File: config.mk
export PLATFORM = ihp-sg13g2
export DESIGN_NAME = mem_port_arbiter
export DESIGN_NICKNAME = d
export VERILOG_FILES = /design/src/rtl/mem_port_arbiter.sv
export SDC_FILE = /design/constraint.sdc
export NUM_CORES = 1
export LEC_CHECK = 0
export ABC_AREA = 0
export BUFFER_PORTS_ARGS = -buffer_cell sg13g2_buf_4
export CAP_MARGIN = 20
export CORE_AREA = 35 35 165 232
export CTS_CLUSTER_SIZE = 7
export DETAILED_ROUTE_END_ITERATION = 16
export DIE_AREA = 0 0 200 267
export GPL_TIMING_DRIVEN = 0
export PLACE_DENSITY_LB_ADDON = 0.2
export SYNTH_ARGS = -nofsm -noshare
export SYNTH_HDL_FRONTEND = slang
export SYNTH_SLANG_ARGS = --single-unit
File: constraint.sdc
create_clock -name clk -period 0.97 [get_ports clk]
set_input_delay 0.194 -clock clk [delete_from_list [all_inputs] [get_ports clk]]
set_output_delay 0.194 -clock clk [all_outputs]
set_load 0.02 [all_outputs]
File: src/rtl/mem_port_arbiter.sv
// Round-robin arbiter sharing one synchronous-read memory port between a fetch
// requester and a load/store requester; one access in flight, registered memory controls.
module mem_port_arbiter #(
  parameter int ADDR_WIDTH  = 32,
  parameter int DATA_WIDTH  = 32,
  parameter int MEM_LATENCY = 1
) (
  input  logic                    clk,
  input  logic                    rst_n,
  input  logic                    if_req,
  input  logic [ADDR_WIDTH-1:0]   if_addr,
  output logic                    if_rsp_valid,
  output logic                    if_rsp_err,
  output logic [DATA_WIDTH-1:0]   if_rdata,
  input  logic                    ls_req,
  input  logic                    ls_we,
  input  logic [ADDR_WIDTH-1:0]   ls_addr,
  input  logic [DATA_WIDTH-1:0]   ls_wdata,
  input  logic [DATA_WIDTH/8-1:0] ls_be,
  output logic                    ls_rsp_valid,
  output logic [DATA_WIDTH-1:0]   ls_rdata,
  output logic [ADDR_WIDTH-1:0]   mem_address,
  output logic [DATA_WIDTH-1:0]   mem_write_data,
  output logic                    mem_write_enable,
  output logic [DATA_WIDTH/8-1:0] mem_byte_enable,
  input  logic [DATA_WIDTH-1:0]   mem_read_data
);
  localparam int BW = DATA_WIDTH / 8;
  localparam int CW = (MEM_LATENCY > 1) ? $clog2(MEM_LATENCY) : 1;

  typedef enum logic [1:0] {IDLE, ISSUE, WAIT, RESP} state_t;

  state_t                  state_q, state_d;
  logic                    last_ls_q, last_ls_d;
  logic                    misalign_q, misalign_d;
  logic                    store_q, store_d;
  logic [CW-1:0]           lat_q, lat_d;
  logic [ADDR_WIDTH-1:0]   mem_addr_q, mem_addr_d;
  logic [DATA_WIDTH-1:0]   mem_wdata_q, mem_wdata_d;
  logic                    mem_we_q, mem_we_d;
  logic [BW-1:0]           mem_be_q, mem_be_d;
  logic                    if_rsp_valid_q, if_rsp_valid_d;
  logic                    if_rsp_err_q, if_rsp_err_d;
  logic [DATA_WIDTH-1:0]   if_rdata_q, if_rdata_d;
  logic                    ls_rsp_valid_q, ls_rsp_valid_d;
  logic [DATA_WIDTH-1:0]   ls_rdata_q, ls_rdata_d;
  logic                    pick_ls;

  // Loads and stores are word accesses; the low address bits carry no meaning.
  logic unused_ls_addr;
  assign unused_ls_addr = ^ls_addr[1:0];

  always_comb begin
    state_d        = state_q;
    last_ls_d      = last_ls_q;
    misalign_d     = misalign_q;
    store_d        = store_q;
    lat_d          = lat_q;
    mem_addr_d     = mem_addr_q;
    mem_wdata_d    = mem_wdata_q;
    mem_we_d       = mem_we_q;
    mem_be_d       = mem_be_q;
    if_rsp_valid_d = 1'b0;
    if_rsp_err_d   = 1'b0;
    if_rdata_d     = if_rdata_q;
    ls_rsp_valid_d = 1'b0;
    ls_rdata_d     = ls_rdata_q;
    // On a tie the side that did not win last time is served.
    pick_ls        = ls_req && !(if_req && last_ls_q);
    case (state_q)
      IDLE: begin
        if (if_req || ls_req) begin
          state_d   = ISSUE;
          last_ls_d = pick_ls;
          if (pick_ls) begin
            misalign_d  = 1'b0;
            store_d     = ls_we;
            mem_addr_d  = {ls_addr[ADDR_WIDTH-1:2], 2'b00};
            mem_wdata_d = ls_wdata;
            mem_we_d    = ls_we;
            mem_be_d    = ls_we ? ls_be : '0;
          end else if (if_addr[1:0] != 2'b00) begin
            misalign_d = 1'b1;
            store_d    = 1'b0;
          end else begin
            misalign_d = 1'b0;
            store_d    = 1'b0;
            mem_addr_d = if_addr;
            mem_we_d   = 1'b0;
            mem_be_d   = '0;
          end
        end
      end
      ISSUE: begin
        mem_we_d = 1'b0;
        if (misalign_q) begin
          state_d        = RESP;
          if_rsp_valid_d = 1'b1;
          if_rsp_err_d   = 1'b1;
          if_rdata_d     = '0;
        end else begin
          state_d = WAIT;
          lat_d   = CW'(MEM_LATENCY - 1);
        end
      end
      WAIT: begin
        if (lat_q == '0) begin
          state_d = RESP;
          if (last_ls_q) begin
            ls_rsp_valid_d = 1'b1;
            ls_rdata_d     = store_q ? '0 : mem_read_data;
          end else begin
            if_rsp_valid_d = 1'b1;
            if_rdata_d     = mem_read_data;
          end
        end else begin
          lat_d = lat_q - CW'(1);
        end
      end
      RESP:    state_d = IDLE;
      default: state_d = IDLE;
    endcase
  end

  always_ff @(posedge clk or negedge rst_n) begin
    if (!rst_n) begin
      state_q        <= IDLE;
      last_ls_q      <= 1'b1;
      misalign_q     <= 1'b0;
      store_q        <= 1'b0;
      lat_q          <= '0;
      mem_addr_q     <= '0;
      mem_wdata_q    <= '0;
      mem_we_q       <= 1'b0;
      mem_be_q       <= '0;
      if_rsp_valid_q <= 1'b0;
      if_rsp_err_q   <= 1'b0;
      if_rdata_q     <= '0;
      ls_rsp_valid_q <= 1'b0;
      ls_rdata_q     <= '0;
    end else begin
      state_q        <= state_d;
      last_ls_q      <= last_ls_d;
      misalign_q     <= misalign_d;
      store_q        <= store_d;
      lat_q          <= lat_d;
      mem_addr_q     <= mem_addr_d;
      mem_wdata_q    <= mem_wdata_d;
      mem_we_q       <= mem_we_d;
      mem_be_q       <= mem_be_d;
      if_rsp_valid_q <= if_rsp_valid_d;
      if_rsp_err_q   <= if_rsp_err_d;
      if_rdata_q     <= if_rdata_d;
      ls_rsp_valid_q <= ls_rsp_valid_d;
      ls_rdata_q     <= ls_rdata_d;
    end
  end

  assign if_rsp_valid     = if_rsp_valid_q;
  assign if_rsp_err       = if_rsp_err_q;
  assign if_rdata         = if_rdata_q;
  assign ls_rsp_valid     = ls_rsp_valid_q;
  assign ls_rdata         = ls_rdata_q;
  assign mem_address      = mem_addr_q;
  assign mem_write_data   = mem_wdata_q;
  assign mem_write_enable = mem_we_q;
  assign mem_byte_enable  = mem_be_q;

  // While an access is in flight its owner must keep requesting until the response.
  a_req_held: assert property (@(posedge clk) disable iff (!rst_n)
    (state_q != IDLE) |-> (last_ls_q ? ls_req : if_req));
endmodule

**Word level (Yosys, flattened, before mapping)**

Cells that the tools add are included.

- Flip-flop bits (word level): 142
- Latch bits: 0
- RAM bits: 0
- Memory bits (read-only): 0
- Bits of input ports: 137
- Output and inout bits: 136
- Logic and storage cells: 74
- Memories kept: 0

- Add/subtract/negate cells: 1
- Multiply operators: 0
- Div/mod/pow operators: 0
- $lt $le $gt $ge: 0
- Eq/ne operators: 10
- Shifts and indexed selects: 0
- Muxes and demuxes: 32
- Bitwise logic cells: 1
- Reductions and logical operators: 16

Operators by type and width:

| kind | count |
|---|---|
| 32-bit two-way mux | 6 |
| 32-bit one-hot mux with 2 select lines | 1 |
| 1-bit two-way mux | 16 |
| 4-bit two-way mux | 3 |
| 2-bit inequality test (second input constant) | 6 |
| 3-bit AND reduction | 4 |
| 2-bit one-hot mux with 4 select lines | 1 |
| 1-bit one-hot mux with 2 select lines | 3 |
| 2-bit AND reduction | 3 |
| 2-bit nonzero test | 3 |
| 2-bit == test (second input constant) | 2 |
| 2-bit two-way mux | 2 |
| 4-bit AND reduction | 1 |
| 3-bit inequality test (second input constant) | 1 |
| 2-bit by 1-bit == test with 1-bit output (second input constant) | 1 |
| 1-bit logical AND | 2 |
| 2-bit zero test | 1 |
| 1-bit zero test | 1 |
| 1-bit logical OR | 1 |
| 1-bit NOT | 1 |
| 1-bit subtractor (second input constant) | 1 |

**Depth between registers and ports, before layout**

Gate-level depths: netlist (run 1).

- Depth after elaboration: 6
- Gate-level depth with buffers: 8
- Gate-level depth less buffers: 4

**Least setup slack after synthesis (run 1)**

OpenSTA, ideal clock, no wires.

- Path kind: reg-to-reg
- Start point: register state_q[1]
- End point: register mem_addr_q[10], in the netlist mem_address[10]
- Setup time: 122 ps
- Data arrival time: 862 ps
- Required time: 848 ps
- Setup slack: -14 ps
- Cell stages (with the launch flop): 7
- Path buffers: 3
- Period minus slack after synthesis: 984 ps
- Cells stage by stage: dfrbpq_1 -> buf_16 -> or2_2 -> nor2_1 -> buf_4 -> buf_8 -> mux2_1

- Word-level cells in the longest chain between the ends: 2

Ends and longest elaborated chain:

| item | RTL line | text |
|---|---|---|
| from (decl) | 33 | `state_t state_q, state_d;` |
| from (signal assigned) | 142 | `state_q <= state_d;` |
| 2-bit zero test | 70 | `case (state_q)` |
| 3-bit AND reduction (no line) | n/a |  |
| to (signal assigned) | 147 | `mem_addr_q <= mem_addr_d;` |
| to (decl) | 38 | `logic [ADDR_WIDTH-1:0] mem_addr_q, mem_addr_d;` |

No other way between the ends.
A chain may end at the register's enable or synchronous reset.

**Worst setup path in the final report (run 1)**

- Start point: register last_ls_q
- End point: register mem_wdata_q[17], in the netlist mem_write_data[17]

- Word-level cells in the longest chain between the ends: 4

Ends and longest elaborated chain:

| item | RTL line | text |
|---|---|---|
| from (decl) | 34 | `logic last_ls_q, last_ls_d;` |
| from (signal assigned) | 143 | `last_ls_q <= last_ls_d;` |
| 1-bit logical AND | 69 | `pick_ls = ls_req && !(if_req && last_ls_q);` |
| 1-bit zero test | 69 |  |
| 1-bit logical AND | 69 |  |
| 3-bit AND reduction (no line) | n/a |  |
| to (signal assigned) | 148 | `mem_wdata_q <= mem_wdata_d;` |
| to (decl) | 39 | `logic [DATA_WIDTH-1:0] mem_wdata_q, mem_wdata_d;` |

No other way between the ends.

==> results of run 1 <==
-- metal layers --
metal,global-route usage (%),up-vias
Metal1,-,2771
Metal2,22.1,2670
Metal3,14.3,149
Metal4,0.0806,0
Metal5,0,-
-- state kept, by name (all words and copies together), names as in the netlist --
name and flops:
mem_byte_enable 4, last_ls_q 1, ls_rdata 32, state_q 2
mem_write_data 32, if_rdata 32, if_rsp_err 1, mem_address 32
ls_rsp_valid 1, mem_write_enable 1, store_q 1, misalign_q 1
if_rsp_valid 1
-- layout make-up --
type,count,area (sq um)
clock inverters,13,70.8
clock buffers,49,1500
repair buffers,422,6810
inverters,39,214
multi-input cells,290,3510
fillers,798,5030
flip-flops and latches,141,6910
plain buffers,27,927
-- what timing repair did --
action | in CTS | in global routing
endpoints found under the setup margin | 137 | 136
hold endpoints to repair | 35 | 10
setup buffers | 40 | 30
hold buffers | 27 | 10
gates resized for setup | 147 | 62
pin swaps | 42 | 34
-- metrics by stage --
stage / instances / setup TNS, ps / util [%] / setup WS, ps / instance area, sq um
2_1_floorplan: 506 / 0 / - / 16.3 / 11200
3_3_place_gp: 776 / -52570 / 60.3 / -397 / 15100
3_5_place_dp: 832 / -87600 / 62.0 / -740 / 15500
4_1_cts: 952 / -12580 / 76.0 / -149 / 19000
5_1_grt: 981 / -19140 / 79.8 / -218 / 19900
6_report: 981 / -12700 / 79.8 / -171 / 19900
-- layout by cell type (no fill, tap or decap), types with 3 or more instances in the layout --
| cell type | n |
|---|---|
| nand2_2 | 17 |
| buf_1 | 62 |
| nor2_1 | 3 |
| buf_8 | 56 |
| inv_1 | 51 |
| buf_2 | 10 |
| mux2_1 | 90 |
| dfrbpq_1 | 138 |
| nand2b_1 | 34 |
| o21ai_1 | 71 |
| nand3_1 | 34 |
| nand4_1 | 4 |
| buf_16 | 63 |
| nand2_1 | 20 |
| dfrbpq_2 | 3 |
| dlygate4sd3_1 | 37 |
| buf_4 | 270 |
-- path summary, 6_finish.rpt --
check	from	end	slack (ps)	depth (start not counted)
setup / recovery	last_ls_q	mem_write_data[17]	-170	9
max in group asynchronous	rst_n	if_rdata[20]	140	4
hold reg to reg	mem_address[0]	mem_address[0]	280	1
hold / removal	ls_we	mem_byte_enable[0]	20	3
min in group asynchronous	rst_n	ls_rdata[31]	220	2
setup reg to reg	last_ls_q	mem_write_data[17]	-170	9
-- power groups by stage --
stage                     logic (mW)  registers, mW  clock network, mW
final                           13.9           13.0               7.11
after CTS                       12.3           12.9               7.05
after global routing            14.7           13.2               7.44
after floorplan                 3.57           14.1                  0
after detailed placement        10.2           12.9                  0
after global placement          9.73           12.8                  0
-- critical path, delay by kind of cell (launching register included) --
family / cells / cell delay [ps]
and+or+nand+nor: 3 / 270
buffers and inverters: 5 / 410
DFF: 1 / 190
muxes: 1 / 130
-- kinds of logic (layout without fill, tap and decap cells) --
| group | count (synthesis) | count (layout) | share of synthesized area, % |
|---|---|---|---|
| DFF | 141 | 141 | 62.1 |
| muxes | 92 | 92 | 15.0 |
| buffers and inverters | 75 | 550 | 6.97 |
| and+or+nand+nor | 123 | 123 | 9.66 |
| xor gates and xnor gates | 1 | 1 | 0.131 |
| AOI/OAI and AO/OA | 74 | 74 | 6.07 |
-- synth_stat cells --
cell	n	area share (%)
a21oi_1	1	0.082
a22oi_1	2	0.20
and2_1	1	0.082
buf_1	8	0.52
buf_16	1	0.41
buf_2	6	0.49
buf_4	10	1.3
buf_8	11	2.3
dfrbpq_1	141	62
inv_1	39	1.9
mux2_1	90	15
mux2_2	2	0.36
nand2_1	36	2.3
nand2_2	1	0.098
nand2b_1	34	2.8
nand2b_2	2	0.26
nand3_1	34	2.8
nand3b_1	2	0.23
nand4_1	4	0.39
nor2_1	4	0.26
nor2_2	1	0.098
nor2b_1	3	0.24
o21ai_1	71	5.8
or2_2	1	0.098
xor2_1	1	0.13
==> results.md, run 1 <==
- Maximum vdd drop: 20,800 uV
- Pins over their fanout limit: 1
- Global route overflow: 0
- Die X: 200 microns
- Worst setup EP type: flip-flop
- WL/cell: 39.1 microns
- N_diodes: 0
- Cell Area, Synth: 0.0111 sq mm
- Top Layer Used: Metal4
- Hold_ws: 18.1 ps
- Register area share after synthesis: 62.1%
- Max cap viols: 0
- Root buffer cell: buf_8
- Syn-to-layout area delta: 79.4%
- Status: finished with violations
- Max Clock Skew: 6.65 ps
- Clk sinks: 141
- Pwr Total: 34.0 mW
- RSZ-0062 raised after global routing: yes
- # IOs: 273
- Initial Util: 44.5%
- Drt initial violations: 268
- Share of cells above drive strength 1: 43.8%
- Slew Viols, Final: 0
- Max Fclk: 876 MHz
- Total track usage: 8.95%
- Max FO, Critical Path: 8
- Ys Warns: 1
- Worst path max stage delay: 190 ps
- Setup ws final: -171 ps
- Post-Syn Instances: 506
- Final setup viols: 111
- Port bufs: 270
- Internal Power: 24.8 mW
- WL Metal3: 17,200 microns
- Worst setup SP type: flip-flop
- Core area: 0.0250 sq mm
- Slew @ Worst Pin: 263 ps
- Tapcells: 0
- HPWL Detailed: 27,300 microns
- Clk Latency, worst-skew pair: 370 ps
- CTS Buffer Depth: 3
- Comb pwr share: 40.9%
- WL final: 38,300 microns
- Critical path arrival: 1380 ps
- CP cell instances: nand2b_2 > buf_1 > and2_2 > buf_16 > nand2_2 > buf_8 > buf_16 > buf_16 > mux2_1
- Final ANT Viol Nets: 0
- Die Y: 267 microns
- Syn Nets: 643
- Switching pwr: 9.15 mW
- Nets@finish: 1,107
- 1st-pass router iterations: 6
- Metal2 Wirelength: 19,900 microns
- Largest net degree at the start of global routing: 17
- Vias/cell: 5.70
- Clk pin slew, worst setup/hold paths: 30 ps
- WP data required: 1210 ps
- Mean Syn Cell Area: 22.0 sq um
- Crit path max-delay cell type: dfrbpq_2
- Part of the power in the clock network: 20.9%
- Final-report hold violation count: 0
- Library cells used by synthesis: 25
- Sw frac: 26.9%
- Detail Route Metal4 WL: 1250 microns
- Number of global-route vias before repair: 5,784
- CTS tree: built
- Cell area power density: 1700 mW/mm^2
- GP Congestion: 0.596
- Flops & latches, synth: 141
- DRC: 0
- Hold WC Path Type: in2reg
- H-tree Lvls: 5
- Top cell by count, worst path: buf_16
- First-pass GRT wire length: 51,200 microns
- P_leak: 596 nW
- Via count: 5,590
- Max-slew headroom: 89.5%
- Num CTS Buffers: 49
- Period utilisation layout: 118%
- Critical path class: reg2reg
- Initial antenna violation count: 0
- Row count: 51
- Seq pwr share: 38.1%
- Violated checks: fanout limit, setup timing
- Minimum clock period: 1140 ps
- Die area: 0.0534 sq mm
No activity file was read; power rests on OpenSTA's default activity.
==> run 2: changes to the inputs <==
--- a/config.mk
+++ b/config.mk
@@ -14,6 +14,7 @@
 export DIE_AREA = 0 0 200 267
 export GPL_TIMING_DRIVEN = 0
 export PLACE_DENSITY_LB_ADDON = 0.2
+export SETUP_SLACK_MARGIN = 0.05
 export SYNTH_ARGS = -nofsm -noshare
 export SYNTH_HDL_FRONTEND = slang
 export SYNTH_SLANG_ARGS = --single-unit
==> results.md, run 2 (synthesis results as in run 1) <==
- Status: finished with violations
- Violated checks: fanout limit, setup timing
- Hold WC Path Type: in2reg
- Minimum clock period: 1170 ps
- Worst setup EP type: flip-flop
- Port bufs: 270
- P_leak: 564 nW
- Clk Latency, worst-skew pair: 380 ps
- Total track usage: 9.30%
- Flop2flop setup slack: -200 ps
- Tapcells: 0
- Period utilisation layout: 120%
- H-tree Lvls: 5
- WL final: 45,200 microns
- Largest net degree at the start of global routing: 17
- Commonest non-fill, non-tap cell in the layout: buf_4
- Number of global-route vias before repair: 6,048
- Cells on worst reg2reg path: 9
- First-pass GRT wire length: 52,800 microns
- Placed cells: 832
- Cell area power density: 1730 mW/mm^2
- CTS tree: built
- Placed Area: 0.0155 sq mm
- Nets@finish: 1,152
- Max Fclk: 857 MHz
- FF-to-FF Start: last_ls_q
- Max Clock Skew: 18.6 ps
- Clk sinks: 141
- Total Neg Setup Slack: -14,850 ps
- Share of cells above drive strength 1: 49.1%
- Root buffer cell: buf_8
- Max-slew headroom: 88.4%
- Via count: 6,320
- Setup crit end: mem_write_data[7]
- Final Instance Area: 0.0215 sq mm
- Num CTS Buffers: 49
- Reg2reg end: mem_write_data[7]
- Initial Util: 44.5%
- Max FO, Critical Path: 8
- N_diodes: 0
- Final ANT Viol Nets: 0
- Critical path arrival: 1410 ps
- Final-report hold violation count: 0
- Pins over their fanout limit: 1
- Core area: 0.0250 sq mm
- Die Y: 267 microns
- Maximum vdd drop: 23,500 uV
- GP Congestion: 0.614
- Max cap viols: 0
- RSZ-0062 raised after global routing: yes
- Slew Viols, Final: 0
- DRC: 0
- Post-layout util: 85.9%
- Slew @ Worst Pin: 291 ps
- WP data required: 1210 ps
- Hold_ws: 42.4 ps
- Syn-to-layout area delta: 93.0%
- Critical Path Start: last_ls_q
- Most frequent cells in the layout: buf_4 (200), buf_8 (135), mux2_1 (90)
- Row count: 51
- Setup ws final: -197 ps
- Post-Layout Cell Count: 1,026
- Final setup viols: 136
- WL/cell: 44.0 microns
- CTS Buffer Depth: 3
- Worst setup SP type: flip-flop
- Drt initial violations: 559
- HPWL Detailed: 28,100 microns
- Clk pin slew, worst setup/hold paths: 30 ps
- Vias/cell: 6.16
- Die area: 0.0534 sq mm
- Initial antenna violation count: 0
- Global route overflow: 0
- 1st-pass router iterations: 5
- Critical path class: reg2reg
- Die X: 200 microns
- # IOs: 273
## run 2: changes by cell type in the layout (fill, tap and decap cells not counted), sizes merged
| cell | change |
|---|---|
| dlygate4sd3 | +30 |
| buf | +15 |
## run 2: timing repair
action / CTS / global route
endpoints found under the setup margin: 137 / 208
pin swaps: 53 / 25
hold buffers: 41 / 26
endpoints found under the hold margin: 54 / 26
setup buffers: 32 / 38
resized for setup: 172 / 183
## run 2: stage by stage
step | power [mW] | worst slack, ps
global placement | 22.6 | -361
finish | 37.2 | -197
floorplan | 17.7 | 20.6
detailed placement | 23.2 | -771
CTS | 33.4 | -140
global route | 38.4 | -254
## run 2: metal layers
metal	track usage [%]	share of wire [%]	routed length (microns)	vias up
Metal1	-	-	-	2876
Metal2	22.6	53	24000	3134
Metal3	15.1	42	18800	310
Metal4	0.177	5.4	2450	0
Metal5	0	0	0	-
## run 2: report_power, final
| part | internal (mW) | switching (mW) |
|---|---|---|
| clock network | 4.93 | 2.38 |
| registers | 12.1 | 1.51 |
| logic | 9.88 | 6.39 |
| total | 26.9 | 10.3 |
## run 2: final cells by class
class	instances	area (sq um)
fillers	627	3530
repair buffers	462	8140
multi-input cells	290	3520
inverters	39	218
plain buffers	32	973
clock inverters	13	70.8
clock buffers	49	1500
flip-flops and latches	141	7040
## run 2: worst min path at each step
| stage | slack, ps | to | depth (start not counted) | startpoint |
|---|---|---|---|---|
| 4_1_cts | 0.4 | if_rdata[11] | 3 | mem_read_data[11] |
| 3_5_place_dp | 270 | mem_address[0] | 1 | mem_address[0] |
| 3_3_place_gp | 270 | mem_address[0] | 1 | mem_address[0] |
| 2_1_floorplan | 280 | misalign_q | 2 | misalign_q |
| 6_report | 40 | ls_rdata[11] | 3 | mem_read_data[11] |
| 5_1_grt | 20 | ls_rdata[11] | 3 | mem_read_data[11] |
## run 2: critical path, cell delays in order, from the launching register on
cell	delay (ps)
dfrbpq_2	200
nand2b_2	100
and2_1	110
buf_8	80
buf_16	70
nand2_2	60
buf_8	110
buf_16	80
buf_16	80
mux2_1	160
==> run 3: changes to the inputs <==
--- a/config.mk
+++ b/config.mk
@@ -8,10 +8,11 @@
 export ABC_AREA = 0
 export BUFFER_PORTS_ARGS = -buffer_cell sg13g2_buf_4
 export CAP_MARGIN = 20
-export CORE_AREA = 35 35 165 232
-export CTS_CLUSTER_SIZE = 7
+export CELL_PAD_IN_SITES_DETAIL_PLACEMENT = 1
+export CELL_PAD_IN_SITES_GLOBAL_PLACEMENT = 2
+export CORE_AREA = 35 35 182 258
 export DETAILED_ROUTE_END_ITERATION = 16
-export DIE_AREA = 0 0 200 267
+export DIE_AREA = 0 0 217 293
 export GPL_TIMING_DRIVEN = 0
 export PLACE_DENSITY_LB_ADDON = 0.2
 export SETUP_SLACK_MARGIN = 0.05
==> constraint.sdc (replaced) <==
create_clock -name clk -period 1.4 [get_ports clk]
set_input_delay 0.28 -clock clk [delete_from_list [all_inputs] [get_ports clk]]
set_output_delay 0.28 -clock clk [all_outputs]
set_load 0.02 [all_outputs]
==> results.md, run 3 (synthesis results as in run 1) <==
- DRC: 0
- Num CTS Buffers: 49
- WP data required: 1640 ps
- Max-slew headroom: 89.9%
- P_leak: 1030 nW
- Final setup viols: 0
- Via count: 5,042
- Final ANT Viol Nets: 0
- Drt initial violations: 167
- 1st-pass router iterations: 4
- CP cell instances: buf_16 > buf_4 > or2_2 > nor2_1 > buf_4 > buf_8 > buf_8 > buf_4 > mux2_1
- CTS Buffer Depth: 3
- Crit path max-delay cell type: dfrbpq_2
- Tapcells: 0
- Die X: 217 microns
- Seq pwr share: 42.2%
- Status: finished with violations
- Core area: 0.0322 sq mm
- Violated checks: fanout limit
- Worst path max stage delay: 190 ps
- Worst setup EP type: flip-flop
- Pins over their fanout limit: 1
- Clk pin slew, worst setup/hold paths: 30 ps
- N_diodes: 0
- Initial Util: 34.5%
- Most frequent cells in the layout: buf_4 (295), dfrbpq_1 (139), mux2_1 (90)
- Final-report hold violation count: 0
- RSZ-0062 raised after global routing: no
- Critical path class: reg2reg
- GP Congestion: 0.614
- Max FO, Critical Path: 8
- Period utilisation layout: 90.7%
- Cell area power density: 1220 mW/mm^2
- Total track usage: 7.46%
- H-tree Lvls: 5
- Share of cells above drive strength 1: 42.5%
- CTS tree: built
- Max cap viols: 0
- Global route overflow: 0
- WL final: 36,000 microns
- Switching pwr: 5.71 mW
- Nets@finish: 1,025
- Clk Latency, worst-skew pair: 360 ps
- Metal2 Wirelength: 18,000 microns
- Top cell by count, worst path: buf_4
- Total Neg Setup Slack: 0 ps
- Post-layout util: 53.6%
- WL Metal3: 17,800 microns
- Die area: 0.0636 sq mm
- Port bufs: 270
- First-pass GRT wire length: 50,900 microns
- Hold WC Path Type: in2reg
- Largest net degree at the start of global routing: 17
- Detail Route Metal4 WL: 207 microns
- Number of global-route vias before repair: 5,802
- Internal Power: 15.4 mW
- Syn-to-layout area delta: 55.1%
- CP bufs+invs: 6
- Vias/cell: 5.61
- Row count: 58
- Minimum clock period: 1270 ps
- Die Y: 293 microns
- Slew @ Worst Pin: 253 ps
- Clk sinks: 141
- Commonest non-fill, non-tap cell in the layout: buf_4
- WL/cell: 40.1 microns
- Max Clock Skew: 3.70 ps
- Initial antenna violation count: 0
- Max Fclk: 788 MHz
- Worst setup SP type: flip-flop
- Root buffer cell: buf_8
- Crit path max-delay family: buffers and inverters
- Part of the power in the clock network: 23.4%
- Slew Viols, Final: 0
- Comb pwr share: 34.4%
- HPWL Detailed: 30,100 microns
- Sw frac: 27.1%
- Critical path arrival: 1510 ps
- Maximum vdd drop: 17,300 uV
- # IOs: 273
- Top Layer Used: Metal4
==> run 3: what timing repair did <==
| action | 4_1_cts | 5_1_grt |
|---|---|---|
| hold endpoints to repair | 0 | 0 |
| gates resized for setup | 31 | 17 |
| setup buffers | 4 | 1 |
| hold buffers | 0 | 0 |
| pin swaps | 2 | 2 |
| endpoints found under the setup margin | 123 | 88 |
==> run 3: metal layers <==
metal	track usage, %	vias to the layer above
Metal1	-	2588
Metal2	17.2	2421
Metal3	13.0	33
Metal4	0	0
Metal5	0	-
==> run 3: metrics by stage <==
stage                     setup WS [ps]  power (mW)  cells  hold slack [ps]  area [sq um]
after detailed placement           -337        16.1    831              275         15400
after floorplan                     392        12.2    506              276         11100
after global routing               54.2        22.0    899             56.6         17200
final                               130        21.1    899             85.5         17200
after global placement             -102        15.7    776              270         15000
after CTS                          54.6        21.2    897             59.7         17200
==> run 3: layout make-up <==
type                       count  area (sq um)
clock buffer                  49          1500
multi-input combinational    290          3440
clock inverter                13          70.8
timing repair buffer         331          4550
fill                        2015         15000
buffer                        36           564
inverter                      39           212
sequential                   141          6910
==> run 3: final timing paths <==
path,start,to,slack (ps),cells past startpoint
worst max register to register,state_q[1],mem_address[11],130,9
worst min register to register,ls_rdata[26],ls_rdata[26],280,2
max in group asynchronous,rst_n,if_rdata[13],300,5
min in group asynchronous,rst_n,state_q[1],520,3
worst min-delay path,mem_read_data[20],if_rdata[20],90,3
worst max-delay path,state_q[1],mem_address[11],130,9
==> run 3: power groups by stage <==
| stage | clock network [mW] | registers, mW | logic, mW |
|---|---|---|---|
| floorplan | 0 | 9.78 | 2.44 |
| global placement | 0 | 8.87 | 6.85 |
| detailed placement | 0 | 8.91 | 7.19 |
| CTS | 4.98 | 8.91 | 7.33 |
| global route | 5.18 | 9.04 | 7.82 |
| finish | 4.93 | 8.89 | 7.24 |
==> run 3: worst min-delay path, stage by stage <==
cell     delay, ps
buf_4           60
nand3_1         40
o21ai_1         40
